The PDK used here is ASAP7 with modified .lib files: the timing, capacitance and power values were changed, while the .lef, .gds and wire RC files are unchanged. All results below are for the modified .lib, and differ from what the original PDK gives.

==> src/rtl/keypad_pkg.sv <==
// Shared types and constants for the 4x4 keypad scanner.
package keypad_pkg;

  localparam int ROWS  = 4;
  localparam int COLS  = 4;
  localparam int KEY_W = 4;

  localparam logic [COLS-1:0] COL_RESET = 4'b1110;
  localparam logic [ROWS-1:0] ROW_IDLE  = 4'b1111;

  typedef enum logic [1:0] {
    SCAN,
    CONFIRM,
    HELD
  } state_e;

  // Index of the lowest low bit; ties resolve to the lowest row/column.
  function automatic logic [1:0] lowest_zero(input logic [3:0] v);
    logic [1:0] idx;
    idx = 2'd0;
    for (int i = 3; i >= 0; i--) begin
      if (!v[i]) idx = i[1:0];
    end
    return idx;
  endfunction

endpackage

==> src/rtl/keypad_if.sv <==
// Pin and key-event bundle between the keypad matrix, the scanner and its consumer.
interface keypad_if;
  import keypad_pkg::*;

  logic [ROWS-1:0]  row;
  logic [COLS-1:0]  col;
  logic [KEY_W-1:0] key_code;
  logic             key_valid;
  logic             key_held;

  modport master (
    input  row,
    output col, key_code, key_valid, key_held
  );

  modport slave (
    output row,
    input  col, key_code, key_valid, key_held
  );

endinterface

==> src/rtl/sync_2ff.sv <==
// Two-flop synchronizer for asynchronous pin inputs, reset to a chosen idle value.
module sync_2ff #(
  parameter int               WIDTH     = 4,
  parameter logic [WIDTH-1:0] RESET_VAL = '1
) (
  input  logic             clk,
  input  logic             rst,
  input  logic [WIDTH-1:0] d_i,
  output logic [WIDTH-1:0] q_o
);

  logic [WIDTH-1:0] meta_q;
  logic [WIDTH-1:0] sync_q;

  always_ff @(posedge clk or posedge rst) begin
    if (rst) begin
      meta_q <= RESET_VAL;
      sync_q <= RESET_VAL;
    end else begin
      meta_q <= d_i;
      sync_q <= meta_q;
    end
  end

  assign q_o = sync_q;

endmodule

==> src/rtl/keypad_scanner.sv <==
// Column-scanning 4x4 keypad decoder with debounced press/release and a one-cycle key strobe.
// Define KEYPAD_REPEAT_EN to enable auto-repeat strobes while a key stays held.
module keypad_scanner
  import keypad_pkg::*;
#(
  parameter int SCAN_DIV     = 50000,
  parameter int DEBOUNCE_CNT = 4
`ifdef KEYPAD_REPEAT_EN
  ,
  parameter int REPEAT_DELAY  = 100,
  parameter int REPEAT_PERIOD = 25
`endif
) (
  input  logic     clk,
  input  logic     rst,
  keypad_if.master kp
);

  localparam int SLOT_W = $clog2(SCAN_DIV);
  localparam int CNT_W  = $clog2(DEBOUNCE_CNT + 1);
`ifdef KEYPAD_REPEAT_EN
  localparam int REP_MAX = (REPEAT_DELAY > REPEAT_PERIOD) ? REPEAT_DELAY : REPEAT_PERIOD;
  localparam int REP_W   = $clog2(REP_MAX + 1);
`endif

  logic [ROWS-1:0]   rowSync;
  logic [SLOT_W-1:0] slotCnt_q, slotCnt_d;
  logic              slotEnd;
  state_e            state_q;
  logic [COLS-1:0]   col_q, colNext;
  logic [ROWS-1:0]   pattern_q;
  logic [CNT_W-1:0]  matchCnt_q;
  logic [CNT_W-1:0]  relCnt_q;
  logic [KEY_W-1:0]  keyCode_q, acceptCode;
  logic              keyValid_q;
  logic              keyHeld_q;
  logic              rowActive;
  logic              acceptNow;
`ifdef KEYPAD_REPEAT_EN
  logic [REP_W-1:0]  repCnt_q;
  logic              repArmed_q;
`endif

  sync_2ff #(
    .WIDTH    (ROWS),
    .RESET_VAL(ROW_IDLE)
  ) uRowSync (
    .clk(clk),
    .rst(rst),
    .d_i(kp.row),
    .q_o(rowSync)
  );

  always_comb begin
    slotEnd    = (slotCnt_q == SLOT_W'(SCAN_DIV - 1));
    slotCnt_d  = slotEnd ? '0 : slotCnt_q + 1'b1;
    colNext    = {col_q[COLS-2:0], col_q[COLS-1]};
    rowActive  = (rowSync != ROW_IDLE);
    acceptCode = {lowest_zero(rowSync), lowest_zero(col_q)};
    acceptNow  = 1'b0;
    if (slotEnd) begin
      if (state_q == SCAN && rowActive && DEBOUNCE_CNT == 1)
        acceptNow = 1'b1;
      if (state_q == CONFIRM && rowSync == pattern_q &&
          matchCnt_q + 1'b1 == CNT_W'(DEBOUNCE_CNT))
        acceptNow = 1'b1;
    end
  end

  // Everything advances only at slot ends; the accept block below overrides the case arms.
  always_ff @(posedge clk or posedge rst) begin
    if (rst) begin
      slotCnt_q  <= '0;
      state_q    <= SCAN;
      col_q      <= COL_RESET;
      pattern_q  <= ROW_IDLE;
      matchCnt_q <= '0;
      relCnt_q   <= '0;
      keyCode_q  <= '0;
      keyValid_q <= 1'b0;
      keyHeld_q  <= 1'b0;
`ifdef KEYPAD_REPEAT_EN
      repCnt_q   <= '0;
      repArmed_q <= 1'b0;
`endif
    end else begin
      slotCnt_q  <= slotCnt_d;
      keyValid_q <= 1'b0;
      if (slotEnd) begin
        unique case (state_q)
          SCAN: begin
            if (rowActive) begin
              pattern_q  <= rowSync;
              matchCnt_q <= CNT_W'(1);
              state_q    <= CONFIRM;
            end else begin
              col_q <= colNext;
            end
          end
          CONFIRM: begin
            if (rowSync == pattern_q) begin
              matchCnt_q <= matchCnt_q + 1'b1;
            end else begin
              state_q <= SCAN;
              col_q   <= colNext;
            end
          end
          HELD: begin
            if (!rowActive) begin
`ifdef KEYPAD_REPEAT_EN
              repCnt_q   <= '0;
              repArmed_q <= 1'b0;
`endif
              if (relCnt_q + 1'b1 == CNT_W'(DEBOUNCE_CNT)) begin
                relCnt_q  <= '0;
                keyHeld_q <= 1'b0;
                state_q   <= SCAN;
                col_q     <= colNext;
              end else begin
                relCnt_q <= relCnt_q + 1'b1;
              end
            end else begin
              relCnt_q <= '0;
`ifdef KEYPAD_REPEAT_EN
              // First strobe after REPEAT_DELAY slots, then every REPEAT_PERIOD slots.
              if (repCnt_q + 1'b1 == (repArmed_q ? REP_W'(REPEAT_PERIOD)
                                                 : REP_W'(REPEAT_DELAY))) begin
                keyValid_q <= 1'b1;
                repCnt_q   <= '0;
                repArmed_q <= 1'b1;
              end else begin
                repCnt_q <= repCnt_q + 1'b1;
              end
`endif
            end
          end
          default: state_q <= SCAN;
        endcase

        if (acceptNow) begin
          state_q    <= HELD;
          keyCode_q  <= acceptCode;
          keyValid_q <= 1'b1;
          keyHeld_q  <= 1'b1;
          relCnt_q   <= '0;
`ifdef KEYPAD_REPEAT_EN
          repCnt_q   <= '0;
          repArmed_q <= 1'b0;
`endif
        end
      end
    end
  end

  assign kp.col       = col_q;
  assign kp.key_code  = keyCode_q;
  assign kp.key_valid = keyValid_q;
  assign kp.key_held  = keyHeld_q;

endmodule

==> src/flat_wrapper.sv <==
// flat-port wrapper written by rule: the top's interface ports become plain ports
module keypad_scanner_flat import keypad_pkg::*;
#(
  parameter int SCAN_DIV     = 50000,
  parameter int DEBOUNCE_CNT = 4

)
  (clk, rst, kp_row, kp_col, kp_key_code, kp_key_valid, kp_key_held);
  keypad_if kp_i ();
  input  logic clk;
  input  logic rst;
  input wire logic [$bits(kp_i.row)-1:0] kp_row;
  output wire logic [$bits(kp_i.col)-1:0] kp_col;
  output wire logic [$bits(kp_i.key_code)-1:0] kp_key_code;
  output wire logic [$bits(kp_i.key_valid)-1:0] kp_key_valid;
  output wire logic [$bits(kp_i.key_held)-1:0] kp_key_held;
  assign kp_i.row = kp_row;
  assign kp_col = kp_i.col;
  assign kp_key_code = kp_i.key_code;
  assign kp_key_valid = kp_i.key_valid;
  assign kp_key_held = kp_i.key_held;
  keypad_scanner #(.SCAN_DIV(SCAN_DIV), .DEBOUNCE_CNT(DEBOUNCE_CNT)) u_core (.clk(clk), .rst(rst), .kp(kp_i));
endmodule
==> config.mk <==
export PLATFORM = asap7
export DESIGN_NAME = keypad_scanner_flat
export DESIGN_NICKNAME = d
export VERILOG_FILES = /design/src/rtl/keypad_pkg.sv /design/src/rtl/keypad_if.sv /design/src/rtl/sync_2ff.sv /design/src/rtl/keypad_scanner.sv /design/src/flat_wrapper.sv
export SDC_FILE = /design/constraint.sdc
export NUM_CORES = 1
export LEC_CHECK = 0
export ABC_CLOCK_PERIOD_IN_PS = 605
export BUFFER_PORTS_ARGS = -buffer_cell BUFx4_ASAP7_75t_R
export CELL_PAD_IN_SITES_DETAIL_PLACEMENT = 1
export CELL_PAD_IN_SITES_GLOBAL_PLACEMENT = 2
export CORE_ASPECT_RATIO = 1.1
export CORE_MARGIN = 2
export CORE_UTILIZATION = 43
export CORNER = WC
export CTS_BUF_LIST = BUFx4_ASAP7_75t_R
export CTS_CLUSTER_DIAMETER = 15
export CTS_CLUSTER_SIZE = 20
export DETAILED_ROUTE_END_ITERATION = 8
export MAX_ROUTING_LAYER = M5
export PLACE_DENSITY = 0.88
export SETUP_SLACK_MARGIN = 20.0
export SYNTH_ARGS = -nofsm -noshare
export SYNTH_HDL_FRONTEND = slang
export SYNTH_SLANG_ARGS = --single-unit
export WC_NLDM_LIB_FILES = /design/modified/asap7sc7p5t_AO_RVT_SS_nldm_211120.lib /design/modified/asap7sc7p5t_INVBUF_RVT_SS_nldm_220122.lib /design/modified/asap7sc7p5t_OA_RVT_SS_nldm_211120.lib /design/modified/asap7sc7p5t_SIMPLE_RVT_SS_nldm_211120.lib /design/modified/asap7sc7p5t_SEQ_RVT_SS_nldm_220123.lib
==> constraint.sdc <==
# times in ps, capacitances in fF
create_clock -name clk -period 605 [get_ports clk]
set_input_delay 0 -clock clk [delete_from_list [all_inputs] [get_ports clk]]
set_output_delay 0 -clock clk [all_outputs]
set_load 0.5 [all_outputs]
==> asap7_excerpts/config.mk <==
# Some lines of asap7/config.mk
# The design's config.mk overrides what is set with ?=.
export DONT_USE_CELLS          = *x1p*_ASAP7* *xp*_ASAP7*
export DONT_USE_CELLS          += SDF* ICG*
export PLACE_DENSITY ?= 0.60
export MIN_ROUTING_LAYER       ?= M2
export MIN_CLK_ROUTING_LAYER   ?= M4
export MAX_ROUTING_LAYER       ?= M7
==> asap7_excerpts/tech.lef <==
# Some lines of asap7/lef/asap7_tech_1x_201209.lef
LAYER M2
  TYPE ROUTING ;
  DIRECTION HORIZONTAL ;
  WIDTH 0.018 ;
  PITCH 0.045 0.036 ;
END M2
LAYER M3
  TYPE ROUTING ;
  DIRECTION VERTICAL ;
  PITCH 0.036 ;
  WIDTH 0.018 ;
END M3
LAYER M4
  TYPE ROUTING ;
  DIRECTION HORIZONTAL ;
  PITCH 0.048 ;
  WIDTH 0.024 ;
END M4
LAYER M5
  TYPE ROUTING ;
  DIRECTION VERTICAL ;
  PITCH 0.048 ;
  WIDTH 0.024 ;
END M5
LAYER M6
  TYPE ROUTING ;
  DIRECTION HORIZONTAL ;
  PITCH 0.064 ;
  WIDTH 0.032 ;
END M6
LAYER M7
  TYPE ROUTING ;
  DIRECTION VERTICAL ;
  PITCH 0.064 ;
  WIDTH 0.032 ;
  TYPE ROUTING ;
  DIRECTION VERTICAL ;
END M7
# Some lines of asap7/lef/asap7sc7p5t_28_R_1x_220121a.lef
SITE asap7sc7p5t
  CLASS CORE ;
  SIZE 0.054 BY 0.270 ;
END asap7sc7p5t
==> asap7_excerpts/setRC.tcl <==
# Some lines of asap7/setRC.tcl
# Resistance in kohm and capacitance in fF, per um of wire. Final timing uses extracted values instead.
set_layer_rc -layer M2 -resistance 4.62311E-02 -capacitance 1.84542E-01
set_layer_rc -layer M3 -resistance 3.63251E-02 -capacitance 1.53955E-01
set_layer_rc -layer M4 -resistance 2.03083E-02 -capacitance 1.89434E-01
set_layer_rc -layer M5 -resistance 1.93005E-02 -capacitance 1.71593E-01
set_layer_rc -layer M6 -resistance 1.18619E-02 -capacitance 1.76146E-01
set_layer_rc -layer M7 -resistance 1.25311E-02 -capacitance 1.47030E-01
set_wire_rc -signal -resistance 3.23151E-02 -capacitance 1.73323E-01
set_wire_rc -clock -resistance 5.13971E-02 -capacitance 1.44549E-01
==> asap7_excerpts/modified/cells.lib <==
/* modified .lib (not the original values) */
/* An excerpt, not the whole library; the values are the modified ones that the flow read. Cells:
   for some kinds of gate, the type with the most instances after synthesis of the first run. It
   also covers part of the worst setup path after layout of the first run. Some of that path's arcs
   have their delay table, with only the index points near the path's slews and loads. Where several
   tables fit an arc's edges, the slowest sets its delay; tables that set no delay on this path are
   left out. Further tables are examples, with their first few index points only. Units and nominal
   conditions, the same in each file, are given once. Everything else is left out. */
/* /design/modified/asap7sc7p5t_AO_RVT_SS_nldm_211120.lib (modified) */
library (asap7sc7p5t_AO_RVT_SS_nldm_211120) {
  delay_model : table_lookup;
  capacitive_load_unit (1,ff);
  leakage_power_unit : "1pW";
  time_unit : "1ps";
  voltage_unit : "1V";
  input_threshold_pct_fall : 50;
  input_threshold_pct_rise : 50;
  nom_voltage : 0.63;
  output_threshold_pct_fall : 50;
  output_threshold_pct_rise : 50;
  slew_lower_threshold_pct_fall : 10;
  slew_lower_threshold_pct_rise : 10;
  slew_upper_threshold_pct_fall : 90;
  slew_upper_threshold_pct_rise : 90;
  lu_table_template (delay_template_7x7_x1) {
    variable_1 : input_net_transition;
    variable_2 : total_output_net_capacitance;
  }
  power_lut_template (power_template_7x7_x1) {
    variable_1 : input_transition_time;
    variable_2 : total_output_net_capacitance;
  }
  cell (AO21x1_ASAP7_75t_R) {
    area : 0.08748;
    leakage_power () {
      value : 1053.08;
    }
    pin (Y) {
      direction : output;
      function : "(A1 * A2) + (B)";
      timing () {
        related_pin : "A1";
        timing_sense : positive_unate;
        timing_type : combinational;
        cell_rise (delay_template_7x7_x1) {
          index_1 ("5, 10");
          index_2 ("0.72, 1.44, 2.88");
          values ( \
            "20.1149, 24.3952, 32.2813", \
            "21.1443, 25.4271, 33.312" \
          );
        }
      }
      internal_power () {
        related_pin : "B";
        when : "(!A1 * !A2)";
        rise_power (power_template_7x7_x1) {
          index_1 ("5, 10");
          index_2 ("0.72, 1.44");
          values ( \
            "0.113117, 0.116828", \
            "0.109841, 0.113695" \
          );
        }
      }
    }
    pin (A1) {
      direction : input;
      capacitance : 0.509361;
      rise_capacitance : 0.509361;
      fall_capacitance : 0.501989;
    }
    pin (A2) {
      direction : input;
      capacitance : 0.522969;
      rise_capacitance : 0.522734;
      fall_capacitance : 0.522969;
    }
    pin (B) {
      direction : input;
      capacitance : 0.52385;
      rise_capacitance : 0.520088;
      fall_capacitance : 0.52385;
    }
  }
}
/* /design/modified/asap7sc7p5t_INVBUF_RVT_SS_nldm_220122.lib (modified) */
library (asap7sc7p5t_INVBUF_RVT_SS_nldm_211120) {
  lu_table_template (delay_template_7x7_x1) {
    variable_1 : input_net_transition;
    variable_2 : total_output_net_capacitance;
  }
  power_lut_template (power_template_7x7_x1) {
    variable_1 : input_transition_time;
    variable_2 : total_output_net_capacitance;
  }
  cell (BUFx2_ASAP7_75t_R) {
    area : 0.0729;
    leakage_power () {
      value : 2055.63;
    }
    pin (Y) {
      direction : output;
      function : "A";
      timing () {
        related_pin : "A";
        timing_sense : positive_unate;
        timing_type : combinational;
        cell_rise (delay_template_7x7_x1) {
          index_1 ("5, 10, 20");
          index_2 ("1.44, 2.88, 5.76");
          values ( \
            "18.0613, 21.9816, 29.1304", \
            "19.4651, 23.4029, 30.4782", \
            "22.1238, 26.0261, 33.1815" \
          );
        }
      }
    }
    pin (A) {
      direction : input;
      capacitance : 0.38494;
      rise_capacitance : 0.38494;
      fall_capacitance : 0.384845;
    }
  }
  cell (INVx1_ASAP7_75t_R) {
    area : 0.04374;
    leakage_power () {
      value : 516.225;
    }
    pin (Y) {
      direction : output;
      function : "!A";
      timing () {
        related_pin : "A";
        timing_sense : negative_unate;
        timing_type : combinational;
        cell_rise (delay_template_7x7_x1) {
          index_1 ("5, 10, 20");
          index_2 ("0.72, 1.44");
          values ( \
            "9.43923, 13.8921", \
            "11.1202, 15.6038", \
            "14.4495, 19.0274" \
          );
        }
      }
      internal_power () {
        related_pin : "A";
        rise_power (power_template_7x7_x1) {
          index_1 ("5, 10, 20");
          index_2 ("0.72, 1.44, 2.88");
          values ( \
            "0.18121, 0.184008, 0.185996", \
            "0.17603, 0.180017, 0.182362", \
            "0.170095, 0.172851, 0.175789" \
          );
        }
      }
    }
    pin (A) {
      direction : input;
      capacitance : 0.54404;
      rise_capacitance : 0.54404;
      fall_capacitance : 0.543425;
    }
  }
}
/* /design/modified/asap7sc7p5t_OA_RVT_SS_nldm_211120.lib (modified) */
library (asap7sc7p5t_OA_RVT_SS_nldm_211120) {
  lu_table_template (delay_template_7x7_x1) {
    variable_1 : input_net_transition;
    variable_2 : total_output_net_capacitance;
  }
  cell (OA21x2_ASAP7_75t_R) {
    area : 0.10206;
    leakage_power () {
      value : 2720.29;
    }
    pin (Y) {
      direction : output;
      function : "(A1 * B) + (A2 * B)";
      timing () {
        related_pin : "B";
        timing_sense : positive_unate;
        timing_type : combinational;
        when : "(A1 * !A2)";
        cell_rise (delay_template_7x7_x1) {
          index_1 ("40, 80");
          index_2 ("1.44, 2.88, 5.76");
          values ( \
            "40.5894, 46.4377, 56.6711", \
            "48.926, 54.9448, 65.3669" \
          );
        }
      }
    }
    pin (A1) {
      direction : input;
      capacitance : 0.425794;
      rise_capacitance : 0.421915;
      fall_capacitance : 0.425794;
    }
    pin (A2) {
      direction : input;
      capacitance : 0.450627;
      rise_capacitance : 0.450627;
      fall_capacitance : 0.44998;
    }
    pin (B) {
      direction : input;
      capacitance : 0.441235;
      rise_capacitance : 0.441235;
      fall_capacitance : 0.436204;
    }
  }
}
/* /design/modified/asap7sc7p5t_SIMPLE_RVT_SS_nldm_211120.lib (modified) */
library (asap7sc7p5t_SIMPLE_RVT_SS_nldm_211120) {
  lu_table_template (delay_template_7x7_x1) {
    variable_1 : input_net_transition;
    variable_2 : total_output_net_capacitance;
  }
  cell (AND2x2_ASAP7_75t_R) {
    area : 0.08748;
    leakage_power () {
      value : 2077.78;
    }
    pin (Y) {
      direction : output;
      function : "(A * B)";
      timing () {
        related_pin : "A";
        timing_sense : positive_unate;
        timing_type : combinational;
        cell_rise (delay_template_7x7_x1) {
          index_1 ("5, 10");
          index_2 ("1.44, 2.88, 5.76");
          values ( \
            "28.0483, 33.6723, 43.5778", \
            "29.4617, 35.0829, 44.9954" \
          );
        }
      }
    }
    pin (A) {
      direction : input;
      capacitance : 0.420646;
      rise_capacitance : 0.420646;
      fall_capacitance : 0.410925;
    }
    pin (B) {
      direction : input;
      capacitance : 0.460965;
      rise_capacitance : 0.460495;
      fall_capacitance : 0.460965;
    }
  }
  cell (NAND2x1_ASAP7_75t_R) {
    area : 0.08748;
    leakage_power () {
      value : 744.527;
    }
    pin (Y) {
      direction : output;
      function : "(!A) + (!B)";
      timing () {
        related_pin : "B";
        timing_sense : negative_unate;
        timing_type : combinational;
        cell_rise (delay_template_7x7_x1) {
          index_1 ("20, 40, 80");
          index_2 ("0.72, 1.44, 2.88");
          values ( \
            "22.4614, 28.5692, 40.7896", \
            "29.575, 37.6163, 50.2048", \
            "39.3896, 50.3196, 67.3606" \
          );
        }
      }
    }
    pin (A) {
      direction : input;
      capacitance : 0.860156;
      rise_capacitance : 0.860156;
      fall_capacitance : 0.829951;
    }
    pin (B) {
      direction : input;
      capacitance : 0.859733;
      rise_capacitance : 0.859647;
      fall_capacitance : 0.859733;
    }
  }
  cell (NOR2x1_ASAP7_75t_R) {
    area : 0.08748;
    leakage_power () {
      value : 770.942;
    }
    pin (Y) {
      direction : output;
      function : "(!A * !B)";
      timing () {
        related_pin : "A";
        timing_sense : negative_unate;
        timing_type : combinational;
        cell_rise (delay_template_7x7_x1) {
          index_1 ("5, 10, 20");
          index_2 ("0.72, 1.44, 2.88");
          values ( \
            "10.8769, 14.5039, 21.6789", \
            "12.1499, 15.8039, 23.0084", \
            "14.3537, 18.035, 25.2833" \
          );
        }
      }
    }
    pin (A) {
      direction : input;
      capacitance : 0.883793;
      rise_capacitance : 0.858306;
      fall_capacitance : 0.883793;
    }
    pin (B) {
      direction : input;
      capacitance : 0.898315;
      rise_capacitance : 0.898315;
      fall_capacitance : 0.896695;
    }
  }
  cell (OR4x1_ASAP7_75t_R) {
    area : 0.10206;
    leakage_power () {
      value : 578.452;
    }
    pin (Y) {
      direction : output;
      function : "(A) + (B) + (C) + (D)";
      timing () {
        related_pin : "B";
        timing_sense : positive_unate;
        timing_type : combinational;
        cell_fall (delay_template_7x7_x1) {
          index_1 ("40, 80, 160");
          index_2 ("0.72, 1.44");
          values ( \
            "69.8857, 77.2077", \
            "78.9439, 86.4389", \
            "92.2575, 99.9312" \
          );
        }
      }
    }
    pin (A) {
      direction : input;
      capacitance : 0.493049;
      rise_capacitance : 0.493049;
      fall_capacitance : 0.490541;
    }
    pin (B) {
      direction : input;
      capacitance : 0.453793;
      rise_capacitance : 0.448098;
      fall_capacitance : 0.453793;
    }
    pin (C) {
      direction : input;
      capacitance : 0.450209;
      rise_capacitance : 0.443173;
      fall_capacitance : 0.450209;
    }
    pin (D) {
      direction : input;
      capacitance : 0.467202;
      rise_capacitance : 0.458609;
      fall_capacitance : 0.467202;
    }
  }
  cell (OR5x1_ASAP7_75t_R) {
    area : 0.11664;
    pin (Y) {
      direction : output;
      function : "(A) + (B) + (C) + (D) + (E)";
      timing () {
        related_pin : "D";
        timing_sense : positive_unate;
        timing_type : combinational;
        cell_fall (delay_template_7x7_x1) {
          index_1 ("10, 20, 40");
          index_2 ("1.44, 2.88, 5.76");
          values ( \
            "90.1982, 103.166, 124.147", \
            "92.4597, 105.439, 126.388", \
            "96.2714, 109.242, 130.204" \
          );
        }
      }
      timing () {
        related_pin : "E";
        timing_sense : positive_unate;
        timing_type : combinational;
        cell_fall (delay_template_7x7_x1) {
          index_1 ("20, 40");
          index_2 ("0.72, 1.44, 2.88");
          values ( \
            "85.5075, 93.7219, 106.686", \
            "89.0842, 97.2942, 110.293" \
          );
        }
      }
    }
    pin (A) {
      direction : input;
      capacitance : 0.429922;
      rise_capacitance : 0.429922;
      fall_capacitance : 0.428069;
    }
    pin (B) {
      direction : input;
      capacitance : 0.386918;
      rise_capacitance : 0.381368;
      fall_capacitance : 0.386918;
    }
    pin (C) {
      direction : input;
      capacitance : 0.385543;
      rise_capacitance : 0.378318;
      fall_capacitance : 0.385543;
    }
    pin (D) {
      direction : input;
      capacitance : 0.386682;
      rise_capacitance : 0.378172;
      fall_capacitance : 0.386682;
    }
    pin (E) {
      direction : input;
      capacitance : 0.419786;
      rise_capacitance : 0.410396;
      fall_capacitance : 0.419786;
    }
  }
  cell (TIEHIx1_ASAP7_75t_R) {
    area : 0.04374;
    leakage_power () {
      value : 0.835105;
    }
    pin (H) {
      direction : output;
      function : "1";
    }
  }
  cell (XNOR2x2_ASAP7_75t_R) {
    area : 0.16038;
    leakage_power () {
      value : 2164.77;
    }
    pin (Y) {
      direction : output;
      function : "(A * B) + (!A * !B)";
      timing () {
        related_pin : "A";
        timing_sense : positive_unate;
        timing_type : combinational;
        when : "B";
        cell_rise (delay_template_7x7_x1) {
          index_1 ("5, 10, 20");
          index_2 ("1.44, 2.88, 5.76");
          values ( \
            "35.1262, 41.6088, 52.8095", \
            "36.584, 43.0688, 54.2707", \
            "39.4571, 45.9301, 57.1354" \
          );
        }
      }
    }
    pin (A) {
      direction : input;
      capacitance : 0.974366;
      rise_capacitance : 0.973487;
      fall_capacitance : 0.974366;
    }
    pin (B) {
      direction : input;
      capacitance : 0.927494;
      rise_capacitance : 0.927494;
      fall_capacitance : 0.83554;
    }
  }
}
/* /design/modified/asap7sc7p5t_SEQ_RVT_SS_nldm_220123.lib (modified) */
library (asap7sc7p5t_SEQ_RVT_SS_nldm_220123) {
  lu_table_template (delay_template_7x7) {
    variable_1 : input_net_transition;
    variable_2 : total_output_net_capacitance;
  }
  power_lut_template (passive_power_template_7x1) {
    variable_1 : input_transition_time;
  }
  cell (DFFASRHQNx1_ASAP7_75t_R) {
    area : 0.37908;
    leakage_power () {
      value : 2522.77;
    }
    pin (QN) {
      direction : output;
      function : "IQN";
      timing () {
        related_pin : "CLK";
        timing_sense : non_unate;
        timing_type : rising_edge;
        cell_fall (delay_template_7x7) {
          index_1 ("10, 20, 40, 80");
          index_2 ("1.44, 2.88, 5.76, 11.52");
          values ( \
            "119.933, 138.532, 165.435, 208.274", \
            "124.751, 143.357, 170.271, 213.085", \
            "133.796, 152.415, 179.31, 222.169", \
            "148.274, 166.894, 193.817, 236.683" \
          );
        }
      }
    }
    pin (CLK) {
      direction : input;
      capacitance : 0.368885;
      rise_capacitance : 0.368885;
      fall_capacitance : 0.368387;
      internal_power () {
        when : "(!D * !RESETN * !SETN * !QN)";
        rise_power (passive_power_template_7x1) {
          index_1 ("5, 10, 20");
          values ( \
            "0.301421, 0.299188, 0.295653" \
          );
        }
      }
    }
    pin (D) {
      direction : input;
      capacitance : 0.448639;
      rise_capacitance : 0.448639;
      fall_capacitance : 0.443439;
    }
    pin (RESETN) {
      direction : input;
      capacitance : 0.598421;
      rise_capacitance : 0.598421;
      fall_capacitance : 0.595906;
    }
    pin (SETN) {
      direction : input;
      capacitance : 0.872448;
      rise_capacitance : 0.872448;
      fall_capacitance : 0.872015;
    }
    ff (IQN,IQNN) {
      clear : "!SETN";
      clocked_on : "CLK";
      next_state : "!D";
      preset : "!RESETN";
    }
  }
}
(results with the modified .lib)
## Word-level counts from Yosys, hierarchy flattened

Cells that the tools add are included.

- Bits in registers: 46
- Latch bits: 0
- Memory bits (writable): 0
- Memory bits (read-only): 0
- Input bits: 6
- Memories kept: 0

- Add/subtract/negate cells: 3
- Multiply operators: 0
- Divide/modulo/power cells: 0
- Order comparisons: 0
- Eq/ne operators: 18
- Shifts and indexed selects: 0
- Multiplexer cells: 35
- Bitwise gates (word level): 0
- Reductions and logical operators: 14

Operator list:

| kind | count |
|---|---|
| 2-bit 2-to-1 mux | 13 |
| 3-bit 2-to-1 mux | 6 |
| 16-bit by 1-bit adder with 16-bit output, second input constant | 1 |
| 16-bit == test, second input constant | 1 |
| 16-bit 2-to-1 mux | 1 |
| 4-bit 2-to-1 mux | 4 |
| 4-bit case mux with 3 select lines | 1 |
| 2-bit inequality test, second input constant | 5 |
| 1-bit 2-to-1 mux | 8 |
| 4-bit AND reduction | 2 |
| 3-bit by 1-bit adder with 3-bit output, second input constant | 2 |
| 3-bit == test, second input constant | 2 |
| 3-bit by 1-bit inequality test with 1-bit output, second input constant | 2 |
| 2-bit case mux with 3 select lines | 1 |
| 3-bit case mux with 2 select lines | 1 |
| 6-bit AND reduction | 1 |
| 2-bit nonzero test | 3 |
| 5-bit AND reduction | 1 |
| 4-bit == test | 1 |
| 2-bit by 1-bit inequality test with 1-bit output, second input constant | 2 |
| 4-bit inequality test, second input constant | 1 |
| 2-bit AND reduction | 2 |
| 3-bit by 2-bit inequality test with 1-bit output, second input constant | 1 |
| 3-bit inequality test, second input constant | 1 |
| 6 further kinds | 7 |

## Logic depth before layout (Yosys ltp)

Gate-level depths: netlist of the first run.

- Depth after elaboration: 7
- Depth in mapped cells: 7
- Mapped depth without buffers: 5

## Modules after synthesis

From an unflattened synthesis of the first run, not the netlist that was laid out.

- Cells, all modules: 220
- Area, all modules: 33.417 sq um

By module, submodules not included:

| module | times used | cells an instance | area an instance (sq um) | sequential area each (sq um) |
|---|---|---|---|---|
| keypad_scanner | 1 | 202 | 29.685 | 14.405 |
| sync_2ff | 1 | 18 | 3.732 | 3.033 |

## Worst setup path after synthesis of the first run

Ideal clock, no wire load.

- Kind: flip-flop to flip-flop
- Start: reg u_core.slotCnt_q[0]
- End: reg u_core.relCnt_q[0]
- Library setup time: 53.1 ps
- Arrival time: 491.3 ps
- Required time: 551.9 ps
- Slack: 60.7 ps
- Cell stages (with the launch flop): 8
- Clock period less this slack: 544.3 ps
- Path through: DFFASRHQNx1 -> OR4x1 -> BUFx6f -> OR5x1 -> OR3x1 -> BUFx6f -> OR4x1 -> OAI21x1

- Longest elaborated chain between the ends: 4
- Elaborated cells on any way between the ends: 5
- Classes of those cells: 1 x eq/ne; 2 x mux; 2 x reduce/logical

Ends and longest elaborated chain:

| item | RTL line | source |
|---|---|---|
| start, declared | keypad_scanner.sv:27 | `logic [SLOT_W-1:0] slotCnt_q, slotCnt_d;` |
| start signal, assigned | keypad_scanner.sv:87 | `slotCnt_q <= slotCnt_d;` |
| 16-bit == test (*) | keypad_scanner.sv:55 | `slotEnd = (slotCnt_q == SLOT_W'(SCAN_DIV - 1));` |
| 1-bit 2-to-1 mux | keypad_scanner.sv:61 | `if (slotEnd) begin` |
| 2-bit nonzero test (no line) | n/a |  |
| 2-bit AND reduction (no line) | n/a |  |
| end signal, assigned | keypad_scanner.sv:120 | `relCnt_q <= relCnt_q + 1'b1;` |
| end, declared | keypad_scanner.sv:33 | `logic [CNT_W-1:0] relCnt_q;` |

Mark *: on every way between the ends. The rest lies on a longest branch, timed or not.
A chain may end at the register's enable or synchronous reset.

## Worst setup path after layout of the first run

- Start: reg u_core.slotCnt_q[1]
- End: reg u_core.pattern_q[2]

- Longest elaborated chain between the ends: 2

Ends and longest elaborated chain:

| item | RTL line | source |
|---|---|---|
| 16-bit == test | keypad_scanner.sv:55 |  |
| 3-bit AND reduction (no line) | n/a |  |
| end signal, assigned | keypad_scanner.sv:93 | `pattern_q <= rowSync;` |
| end, declared | keypad_scanner.sv:31 | `logic [ROWS-1:0] pattern_q;` |

No other way between the ends.

## Use of the excerpt's cells after synthesis of the first run

Cells by type:

| cell | count | total area (sq um) |
|---|---|---|
| DFFASRHQNx1 | 46 | 17.438 |
| INVx1 | 34 | 1.487 |
| AO21x1 | 14 | 1.225 |
| OA21x2 | 11 | 1.123 |
| OR4x1 | 11 | 1.123 |
| AND2x2 | 11 | 0.962 |
| NAND2x1 | 8 | 0.700 |
| NOR2x1 | 8 | 0.700 |
| XNOR2x2 | 7 | 1.123 |
| BUFx2 | 5 | 0.364 |
| OR5x1 | 4 | 0.467 |
| TIEHIx1 | 1 | 0.044 |
| types not in the excerpt (18) | 63 | 7.144 |
| all cells | 223 | 33.898 |

## Slew, load and delay along the final worst setup path of the first run

Extracted parasitics: loads include the wires, and delays are computed at the effective capacitance, not at the whole load.

- Kind: flip-flop to flip-flop
- Launch clock arrival: 57.5 ps

Arc by arc:

| cell | arc | transitions | input wire delay (ps) | input slew (ps) | load capacitance (fF) | cell delay (ps) | output arrival (ps) |
|---|---|---|---|---|---|---|---|
| DFFASRHQNx1 | CLK->QN | rise->fall | 0.0 | 28.5 | 3.24 | 150.5 | 208.0 |
| OR4x1 | B->Y | fall->fall | 0.1 | 84.1 | 1.38 | 86.5 | 294.6 |
| OR5x1 | E->Y | fall->fall | 0.1 | 35.4 | 1.05 | 92.0 | 386.7 |
| OR5x1 | D->Y | fall->fall | 0.1 | 35.0 | 3.10 | 109.8 | 496.5 |
| NAND2x1 | B->Y | fall->rise | 0.4 | 61.0 | 0.57 | 32.7 | 529.6 |
| OA21x2 | B->Y | rise->rise | 0.0 | 41.5 | 0.53 | 37.2 | 566.8 |

- Arrival time: 566.9 ps
- Required time: 626.7 ps
- Slack: 59.8 ps

(results with the modified .lib)
==> impl_metrics.csv, run 1 <==
group,metric,value,unit
clocking,cts_tree,"done",
logic_synthesis,syn_inst,223,
detailed_routing,post_drt_wl_per_cell,1.72,um
power_and_ir_drop,clock_power_share,0.351,
detailed_routing,wl_m3,346,um
logic_synthesis,synth.distinct_cells,30,
power_and_ir_drop,finalPower,0.000108,W
power_and_ir_drop,ir_worst_vdd,1.07,mV
setup_path,crit_fanout,5,
global_route,grt_max_degree,47,
logic_synthesis,synthSimpleGateAreaFrac,0.202,
worst_hold_path,min_path_type,"input pin to asynchronous set/reset pin",
timing,rsz0062_at_grt,"false",
timing,hold_violations,0,
die,start_util,0.455,
placed_design,gp_congestion,0.599,
setup_path,start_kind,"flip-flop",
timing,setup_tns,0,ps
power_and_ir_drop,switchingPower,0.0000255,W
detailed_routing,wl_m4,43,um
setup_path,timing.rr.end,"u_core.pattern_q[2]",
timing,setup_viol,0,
detailed_routing,drtIter0Drc,42,
setup_path,r2r_start,"u_core.slotCnt_q[1]",
layout,multi_input_area,13.9,um2
detailed_routing,vias_per_cell,6.01,
die,die_w,12.5,um
global_route,grt_pass1_vias,2175,
logic_synthesis,synth.cell_area,33.9,um2
flow_run,max-cap-violations,0,
logic_synthesis,synth-xor-area-share,0.0667,
timing,relSlewSlack,0.590,
die,ios,16,
detailed_routing,ant_nets,0,
clocking,htreeDepth,2,
power_and_ir_drop,comb_power_share,0.075,
setup_path,worst_ep_required_time,627,ps
placed_design,hpwl,463,um
logic_synthesis,avgSynthCellArea,0.152,um2
layout,antenna_cells,0,
layout,drive_gt1_frac,0.316,
detailed_routing,vias,2243,
layout,area_delta_synth_final,22.6,%
layout,nets,312,
timing,skew,3.79,ps
power_and_ir_drop,p_seq_frac,0.574,
logic_synthesis,synthFlopType,"DFFASRHQNx1",
logic_synthesis,synth-seq-area-share,0.514,
outcome,status,"finished, final reports clean",
detailed_routing,dr.pass1.iters,3,
timing,slew_viol_final,0,
die,core_area,74.6,um2
clocking,clk_latency,58,ps
clocking,numCtsBuffers,5,
global_route,grt_usage,0.0646,
logic_synthesis,synthTopCellsByArea,"DFFASRHQNx1, INVx1, AO21x1",
setup_path,crit_path_end_kind,"flip-flop",
power_and_ir_drop,power_leakage,383,nW
power_and_ir_drop,p_per_area,2590,nW/um2
logic_synthesis,yosysTopAreaCell,"DFFASRHQNx1",
clocking,cts_sinks,46,
clocking,postCtsSetupBuffers,0,
logic_synthesis,synth_fa_ha_area_frac,0,
global_route,grt_pass1_wl,1.07,mm
power_and_ir_drop,p_int,0.0000819,W
layout,register_area,17.4,um2
timing,worstMarginPinSlew,131,ps
layout,fillerInstances,537,
die,std_cell_rows,33,
clocking,cts_max_path_buffers,2,
detailed_routing,drt_wl_total,640,um
timing,max_freq,1.83,GHz
placed_design,numPortBuffers,15,
setup_path,rr_worst_depth,5,
clocking,cts-resized-gates,0,
die,dieArea,166,um2
clocking,cts.clk_slew.worst_paths,29,ps
timing,finalCritPeriodShare,0.901,
logic_synthesis,synth_top_area_share,0.514,
die,die_h,13.3,um
logic_synthesis,yosys_register_bits,46,
clocking,root_buffer,"BUFx4",
logic_synthesis,yosys_warnings,1,
setup_path,worstPathArrival,567,ps
logic_synthesis,synth_compound_area_frac,0.140,
timing,period_needed,545,ps
global_route,grt_overflow_total,0,
logic_synthesis,synth_comb_area_leader,"simple AND/OR/NAND/NOR gates",
detailed_routing,routed.top_layer,"M5",
detailed_routing,drt-m2-wl,234,um
power_and_ir_drop,switching_share,0.237,
layout,final_cell_mix,"DFFASRHQNx1, TIEHIx1, INVx1",
logic_synthesis,async_flop_share,1.00,
setup_path,crit_type,"flip-flop to flip-flop",
setup_path,r2r_slack,60,ps
detailed_routing,drc,0,
==> metal layers <==
metal	up-vias	global-route usage
M1	861	-
M4	14	0.0144
M5	0	0.0131
M7	-	-
M3	85	0.109
M6	0	-
M2	1283	0.103
==> kinds of logic after synthesis <==
group | Yosys count
other cells | 1
simple gates | 72
compound gates | 45
flops | 46
buf+inv | 45
xor+xnor | 14
==> through the flow <==
| stage | instances | instance area (um2) | utilization | hold WS [ps] | setup slack (ps) |
|---|---|---|---|---|---|
| 2_1_floorplan | 268 | 35.9 | - | -24.7 | 60.7 |
| 3_3_place_gp | 346 | 39.4 | 0.529 | 3.84 | 74.0 |
| 3_5_place_dp | 346 | 39.4 | 0.529 | 3.91 | 68.6 |
| 4_1_cts | 373 | 41.6 | 0.557 | 5.90 | 62.9 |
| 5_1_grt | 373 | 41.6 | 0.557 | 6.97 | 48.5 |
| 6_report | 373 | 41.6 | 0.557 | 3.88 | 59.8 |
==> timing repair <==
item | 4_1_cts | 5_1_grt
setup endpoints to repair | 0 | 0
hold endpoints to repair | 50 | 0
hold buffers | 19 | 0
==> cells in the mapped netlist, types with 2 or more instances <==
library cell,count
AND2x2,11
AND3x1,4
AND4x1,6
AO21x1,14
AOI21x1,9
BUFx2,5
BUFx3,2
BUFx4f,2
BUFx6f,2
DFFASRHQNx1,46
INVx1,34
NAND2x1,8
NOR2x1,8
OA211x2,2
OA21x2,11
OAI21x1,5
OAI22x1,2
OR2x2,5
OR3x1,10
OR4x1,11
OR4x2,3
OR5x1,4
XNOR2x2,7
XOR2x2,6
==> state kept, by name (all words and copies together) (netlist names) <==
register,count
u_core.kp.key_valid,1
u_core.kp.col,4
u_core.kp.key_code,4
u_core.kp.key_held,1
u_core.uRowSync.q_o,4
u_core.matchCnt_q,3
u_core.pattern_q,4
u_core.state_q,2
u_core.uRowSync.meta_q,4
u_core.slotCnt_q,16
u_core.relCnt_q,3
==> critical path: stages (launching register included) <==
cell and delay, ps:
DFFASRHQNx1 150, OR4x1 86, OR5x1 92, OR5x1 110, NAND2x1 33, OA21x2 37
==> power by group through the flow <==
stage | Combinational [W] | Sequential (W) | Clock, W
after CTS | 0.00000792 | 0.0000619 | 0.0000384
final | 0.00000807 | 0.0000619 | 0.0000378
after global routing | 0.00000864 | 0.0000619 | 0.0000404
after detailed placement | 0.00000622 | 0.0000635 | 0
after global placement | 0.00000618 | 0.0000635 | 0
after floorplan | 0.00000503 | 0.0000632 | 0
==> layout make-up <==
class | count | share of cell area
flip-flops and latches | 46 | 0.420
multi-input cells | 131 | 0.334
repair buffers | 42 | 0.0982
tie cells | 46 | 0.0484
well taps | 66 | 0.0463
inverters | 34 | 0.0361
clock buffers | 5 | 0.0123
clock inverters | 3 | 0.00561
==> worst max-delay path by stage <==
stage / end / cells after the start / from
5_1_grt: u_core.slotCnt_q[15] / 6 / u_core.slotCnt_q[1]
6_report: u_core.pattern_q[2] / 5 / u_core.slotCnt_q[1]
3_3_place_gp: u_core.pattern_q[2] / 5 / u_core.slotCnt_q[1]
2_1_floorplan: u_core.relCnt_q[0] / 7 / u_core.slotCnt_q[0]
3_5_place_dp: u_core.pattern_q[2] / 5 / u_core.slotCnt_q[1]
4_1_cts: u_core.pattern_q[2] / 5 / u_core.slotCnt_q[1]
Note: power is estimated with default switching activity, not from simulation.
==> run 2, diff against run 1 <==
--- a/config.mk
+++ b/config.mk
@@ -19,6 +19,7 @@
 export DETAILED_ROUTE_END_ITERATION = 8
 export MAX_ROUTING_LAYER = M5
 export PLACE_DENSITY = 0.88
+export REMOVE_ABC_BUFFERS = 1
 export SETUP_SLACK_MARGIN = 20.0
 export SYNTH_ARGS = -nofsm -noshare
 export SYNTH_HDL_FRONTEND = slang
(results with the modified .lib)
==> impl_metrics.csv, run 2 (synthesized netlist as in run 1, its figures left out) <==
group,metric,value,unit
power_and_ir_drop,finalPower,0.000107,W
placed_design,gp_congestion,0.621,
timing,worstMarginPinSlew,138,ps
power_and_ir_drop,ir_worst_vdd,0.967,mV
worst_hold_path,min_from,"kp_row[3]",
die,core_area,74.6,um2
setup_path,timing.rr.end,"u_core.pattern_q[2]",
layout,drive_gt1_frac,0.313,
timing,relSlewSlack,0.567,
setup_path,crit_type,"flip-flop to flip-flop",
layout,fillerInstances,534,
layout,fin_cells,373,
clocking,numCtsBuffers,5,
clocking,htreeDepth,2,
detailed_routing,drtIter0Drc,63,
power_and_ir_drop,power_leakage,387,nW
placed_design,placed_cells,346,
timing,finalCritPeriodShare,0.898,
die,ios,16,
placed_design,numPortBuffers,15,
timing,worst_slack,61.7,ps
detailed_routing,drt_wl_total,652,um
clocking,root_buffer,"BUFx4",
flow_run,max-cap-violations,0,
layout,antenna_cells,0,
global_route,grt_pass1_wl,1.07,mm
setup_path,crit_fanout,5,
placed_design,hpwl,461,um
die,die_h,13.3,um
layout,area_delta_synth_final,22.5,%
detailed_routing,dr.pass1.iters,4,
layout,largest_register_ff_count,16,
placed_design,dpl_worst_slack,64.0,ps
setup_path,worst_ep_required_time,627,ps
layout,nets,312,
timing,hold_violations,0,
clocking,cts_max_path_buffers,2,
worst_hold_path,min_path_cells,5,
timing,setup_viol,0,
global_route,grt_usage,0.0647,
detailed_routing,post_drt_wl_per_cell,1.75,um
setup_path,rr_worst_depth,5,
setup_path,start_kind,"flip-flop",
timing,slew_viol_final,0,
detailed_routing,ant_nets,0,
layout,final_cell_mix,"DFFASRHQNx1, TIEHIx1, INVx1",
layout,regMostFlops,"u_core.slotCnt_q",
setup_path,r2r_slack,62,ps
power_and_ir_drop,p_per_area,2560,nW/um2
clocking,cts-resized-gates,0,
timing,period_needed,543,ps
global_route,grt_overflow_total,0,
timing,rsz0062_at_grt,"false",
setup_path,worstSetupStartpoint,"u_core.slotCnt_q[1]",
die,dieArea,166,um2
outcome,status,"finished, final reports clean",
timing,skew,4.11,ps
clocking,cts.clk_slew.worst_paths,26,ps
detailed_routing,vias,2251,
global_route,grt_pass1_vias,2164,
die,die_w,12.5,um
setup_path,r2r_start,"u_core.slotCnt_q[1]",
die,start_util,0.455,
layout,fin_util,0.557,
timing,max_freq,1.84,GHz
worst_hold_path,min_to,"u_core.uRowSync.meta_q[3]",
die,std_cell_rows,33,
global_route,grt_max_degree,47,
clocking,cts_tree,"done",
clocking,clk_latency,58,ps
detailed_routing,vias_per_cell,6.03,
clocking,cts_sinks,46,
setup_path,worstPathArrival,565,ps
setup_path,crit_path_end_kind,"flip-flop",
worst_hold_path,min_path_type,"input pin to flip-flop",
detailed_routing,drc,0,
timing,setup_tns,0,ps
-- run 2: changes by cell type in the layout (fill, tap and decap cells not counted) --
cell / before / now
INVx4: 2 / 0
BUFx4: 20 / 21
INVx1: 33 / 34
-- run 2: per-layer routing --
metal  vias up  track usage  routed length [um]
M3          70        0.103                 335
M5           0       0.0119                  11
M4          10       0.0207                  48
M6           0            -                   0
M2        1309        0.105                 256
M1         862            -                   -
M7           -            -                   0
-- run 2: area by class of cell --
type	instances	area (um2)	area share
multi-input combinational	131	13.9	0.334
inverter	34	1.50	0.0362
clock inverter	2	0.102	0.00246
timing repair buffer	42	4.08	0.0983
sequential	46	17.4	0.420
clock buffer	6	0.612	0.0147
tap	66	1.92	0.0463
tie	46	2.01	0.0484
-- run 2: worst max-delay path, stage by stage (launching register included) --
cell and delay, ps:
DFFASRHQNx1 148, OR4x1 88, OR5x1 92, OR5x1 110, NAND2x1 32, OA21x2 37
-- run 2: how the worst max path moves through the flow --
stage / cells past startpoint / end / slack [ps]
6_report: 5 / u_core.pattern_q[2] / 62
4_1_cts: 5 / u_core.pattern_q[2] / 61
2_1_floorplan: 5 / u_core.relCnt_q[0] / 27
5_1_grt: 6 / u_core.slotCnt_q[15] / 48
3_3_place_gp: 5 / u_core.pattern_q[2] / 73
3_5_place_dp: 5 / u_core.pattern_q[2] / 64
-- run 2: power breakdown --
| part | switching, W | internal, W |
|---|---|---|
| logic | 0.00000379 | 0.00000369 |
| registers | 0.000000684 | 0.0000614 |
| clock network | 0.0000192 | 0.0000174 |
| total | 0.0000237 | 0.0000824 |
-- run 2: per-stage QoR --
step	hold WS, ps	instance area (um2)
global placement	3.71	39.4
finish	10.2	41.5
floorplan	-24.7	34.8
global route	7.84	41.5
CTS	8.39	41.5
detailed placement	3.80	39.4
-- run 2: what timing repair did --
item | CTS | global route
endpoints found under the hold margin | 50 | 0
setup buffers | 0 | 0
hold buffers | 19 | 0
==> run 3, diff against run 2 <==
--- a/config.mk
+++ b/config.mk
@@ -6,7 +6,7 @@
 export NUM_CORES = 1
 export LEC_CHECK = 0
 export ABC_CLOCK_PERIOD_IN_PS = 605
-export BUFFER_PORTS_ARGS = -buffer_cell BUFx4_ASAP7_75t_R
+export BUFFER_PORTS_ARGS = -buffer_cell BUFx2_ASAP7_75t_R
 export CELL_PAD_IN_SITES_DETAIL_PLACEMENT = 1
 export CELL_PAD_IN_SITES_GLOBAL_PLACEMENT = 2
 export CORE_ASPECT_RATIO = 1.1
(results with the modified .lib)
==> impl_metrics.csv, run 3 (synthesized netlist as in run 1, its figures left out) <==
group,metric,value,unit
setup_path,slowest_stage,"DFFASRHQNx1",
placed_design,dpl_worst_slack,65.6,ps
timing,finalCritPeriodShare,0.902,
clocking,cts.clk_slew.worst_paths,28,ps
setup_path,crit_fanout,5,
clocking,htreeDepth,2,
layout,regMostFlops,"u_core.slotCnt_q",
layout,final_area,41.5,um2
outcome,status,"finished, final reports clean",
power_and_ir_drop,finalPower,0.000109,W
placed_design,gp_congestion,0.585,
worst_hold_path,min_path_type,"input pin to asynchronous set/reset pin",
timing,setup_viol,0,
power_and_ir_drop,switching_share,0.228,
power_and_ir_drop,switchingPower,0.0000248,W
placed_design,numPortBuffers,15,
clocking,cts_sinks,46,
clocking,cts-resized-gates,0,
detailed_routing,vias_per_cell,5.98,
layout,antenna_cells,0,
die,die_h,13.3,um
flow_run,max-cap-violations,0,
die,std_cell_rows,33,
timing,setup_tns,0,ps
die,dieArea,166,um2
clocking,cts_tree,"done",
layout,drive_gt1_frac,0.327,
power_and_ir_drop,p_int,0.0000837,W
clocking,root_buffer,"BUFx4",
clocking,cts_max_path_buffers,2,
setup_path,crit_path_end_kind,"flip-flop",
timing,worstMarginPinSlew,130,ps
global_route,grt_pass1_vias,2170,
global_route,use_m4,0.0220,
detailed_routing,vias,2262,
setup_path,crit_path_frequent_cell,"OR5x1",
layout,largest_register_ff_count,16,
die,start_util,0.455,
timing,hold_violations,0,
power_and_ir_drop,p_seq_frac,0.570,
setup_path,start_kind,"flip-flop",
global_route,grt_busiest_layer,"M3",
power_and_ir_drop,p_per_area,2630,nW/um2
global_route,grt_max_degree,41,
global_route,grtUsagem2,0.102,
timing,skew,4.08,ps
timing,rsz0062_at_grt,"false",
setup_path,rr_worst_depth,5,
layout,register_area,17.4,um2
clocking,clk_latency,58,ps
detailed_routing,ant_nets,0,
layout,multi_input_area,13.9,um2
die,core_area,74.6,um2
die,die_w,12.5,um
detailed_routing,drc,0,
timing,relSlewSlack,0.594,
clocking,numCtsBuffers,5,
global_route,grt_usage,0.0646,
power_and_ir_drop,clock_power_share,0.357,
layout,nets,317,
setup_path,r2r_start,"u_core.slotCnt_q[1]",
setup_path,critPathMaxStageDelay,149,ps
placed_design,hpwl,452,um
layout,area_delta_synth_final,22.3,%
layout,fin_util,0.556,
detailed_routing,dr.pass1.iters,2,
setup_path,worst_ep_required_time,629,ps
timing,period_needed,546,ps
detailed_routing,post_drt_wl_per_cell,1.69,um
detailed_routing,drtIter0Drc,61,
setup_path,worstPathCellList,"OR4x1, OR5x1, OR5x1, NAND2x1, OA21x2",
detailed_routing,drt_wl_total,639,um
global_route,grt_overflow_total,0,
layout,fillerInstances,535,
timing,max_freq,1.83,GHz
power_and_ir_drop,ir_worst_vdd,0.892,mV
timing,slew_viol_final,0,
timing,worst_slack,59.1,ps
power_and_ir_drop,power_leakage,364,nW
layout,final_cell_mix,"DFFASRHQNx1, TIEHIx1, BUFx2",
global_route,grt_pass1_wl,1.08,mm
global_route,grt_util_m3,0.105,
setup_path,crit_type,"flip-flop to flip-flop",
setup_path,worstPathArrival,569,ps
die,ios,16,
setup_path,worstSetupStartpoint,"u_core.slotCnt_q[1]",
power_and_ir_drop,comb_power_share,0.073,
placed_design,dpl_cell_area,38.9,um2
## run 3: layout make-up
class,instances,share of cell area
clock buffers,6,0.0148
clock inverters,2,0.00387
inverters,34,0.0362
multi-input cells,131,0.335
flip-flops and latches,46,0.421
well taps,66,0.0464
tie cells,46,0.0485
repair buffers,47,0.0950
## run 3: per-layer routing
layer | share of wire | wire length, um
M5 | 0.014 | 9
M3 | 0.52 | 335
M6 | 0 | 0
M2 | 0.38 | 241
M7 | 0 | 0
M4 | 0.081 | 52
## run 3: final timing paths
check,end,slack [ps]
setup / recovery,u_core.pattern_q[2],59
hold / removal,u_core.kp.col[0],18
max in group asynchronous,u_core.slotCnt_q[12],517
setup reg to reg,u_core.pattern_q[2],59
hold reg to reg,u_core.uRowSync.q_o[0],86
min in group clk,u_core.uRowSync.meta_q[0],19
## run 3: power by group through the flow
stage	sequential, W	clock, W	combinational [W]
4_1_cts	0.0000621	0.0000394	0.00000777
3_3_place_gp	0.0000636	0	0.00000552
6_report	0.0000621	0.0000388	0.00000794
5_1_grt	0.0000621	0.0000409	0.00000851
2_1_floorplan	0.0000635	0	0.00000432
3_5_place_dp	0.0000637	0	0.00000554
## run 3: worst max-delay path, delay by kind of cell (launching register included)
kind	cells	cell delay (ps)
DFF	1	149
AOI/OAI and AO/OA	1	37
and+or+nand+nor	4	324
## run 3: through the flow
step                      hold slack, ps  std cells
after global routing                17.3        378
after floorplan                    -24.7        257
after CTS                           15.6        378
after global placement             -5.32        345
after detailed placement           -5.21        345
final                               18.4        378
## run 3: what timing repair did
item / CTS / global route
setup buffers: 0 / 0
hold buffers: 25 / 0
hold endpoints to repair: 50 / 0
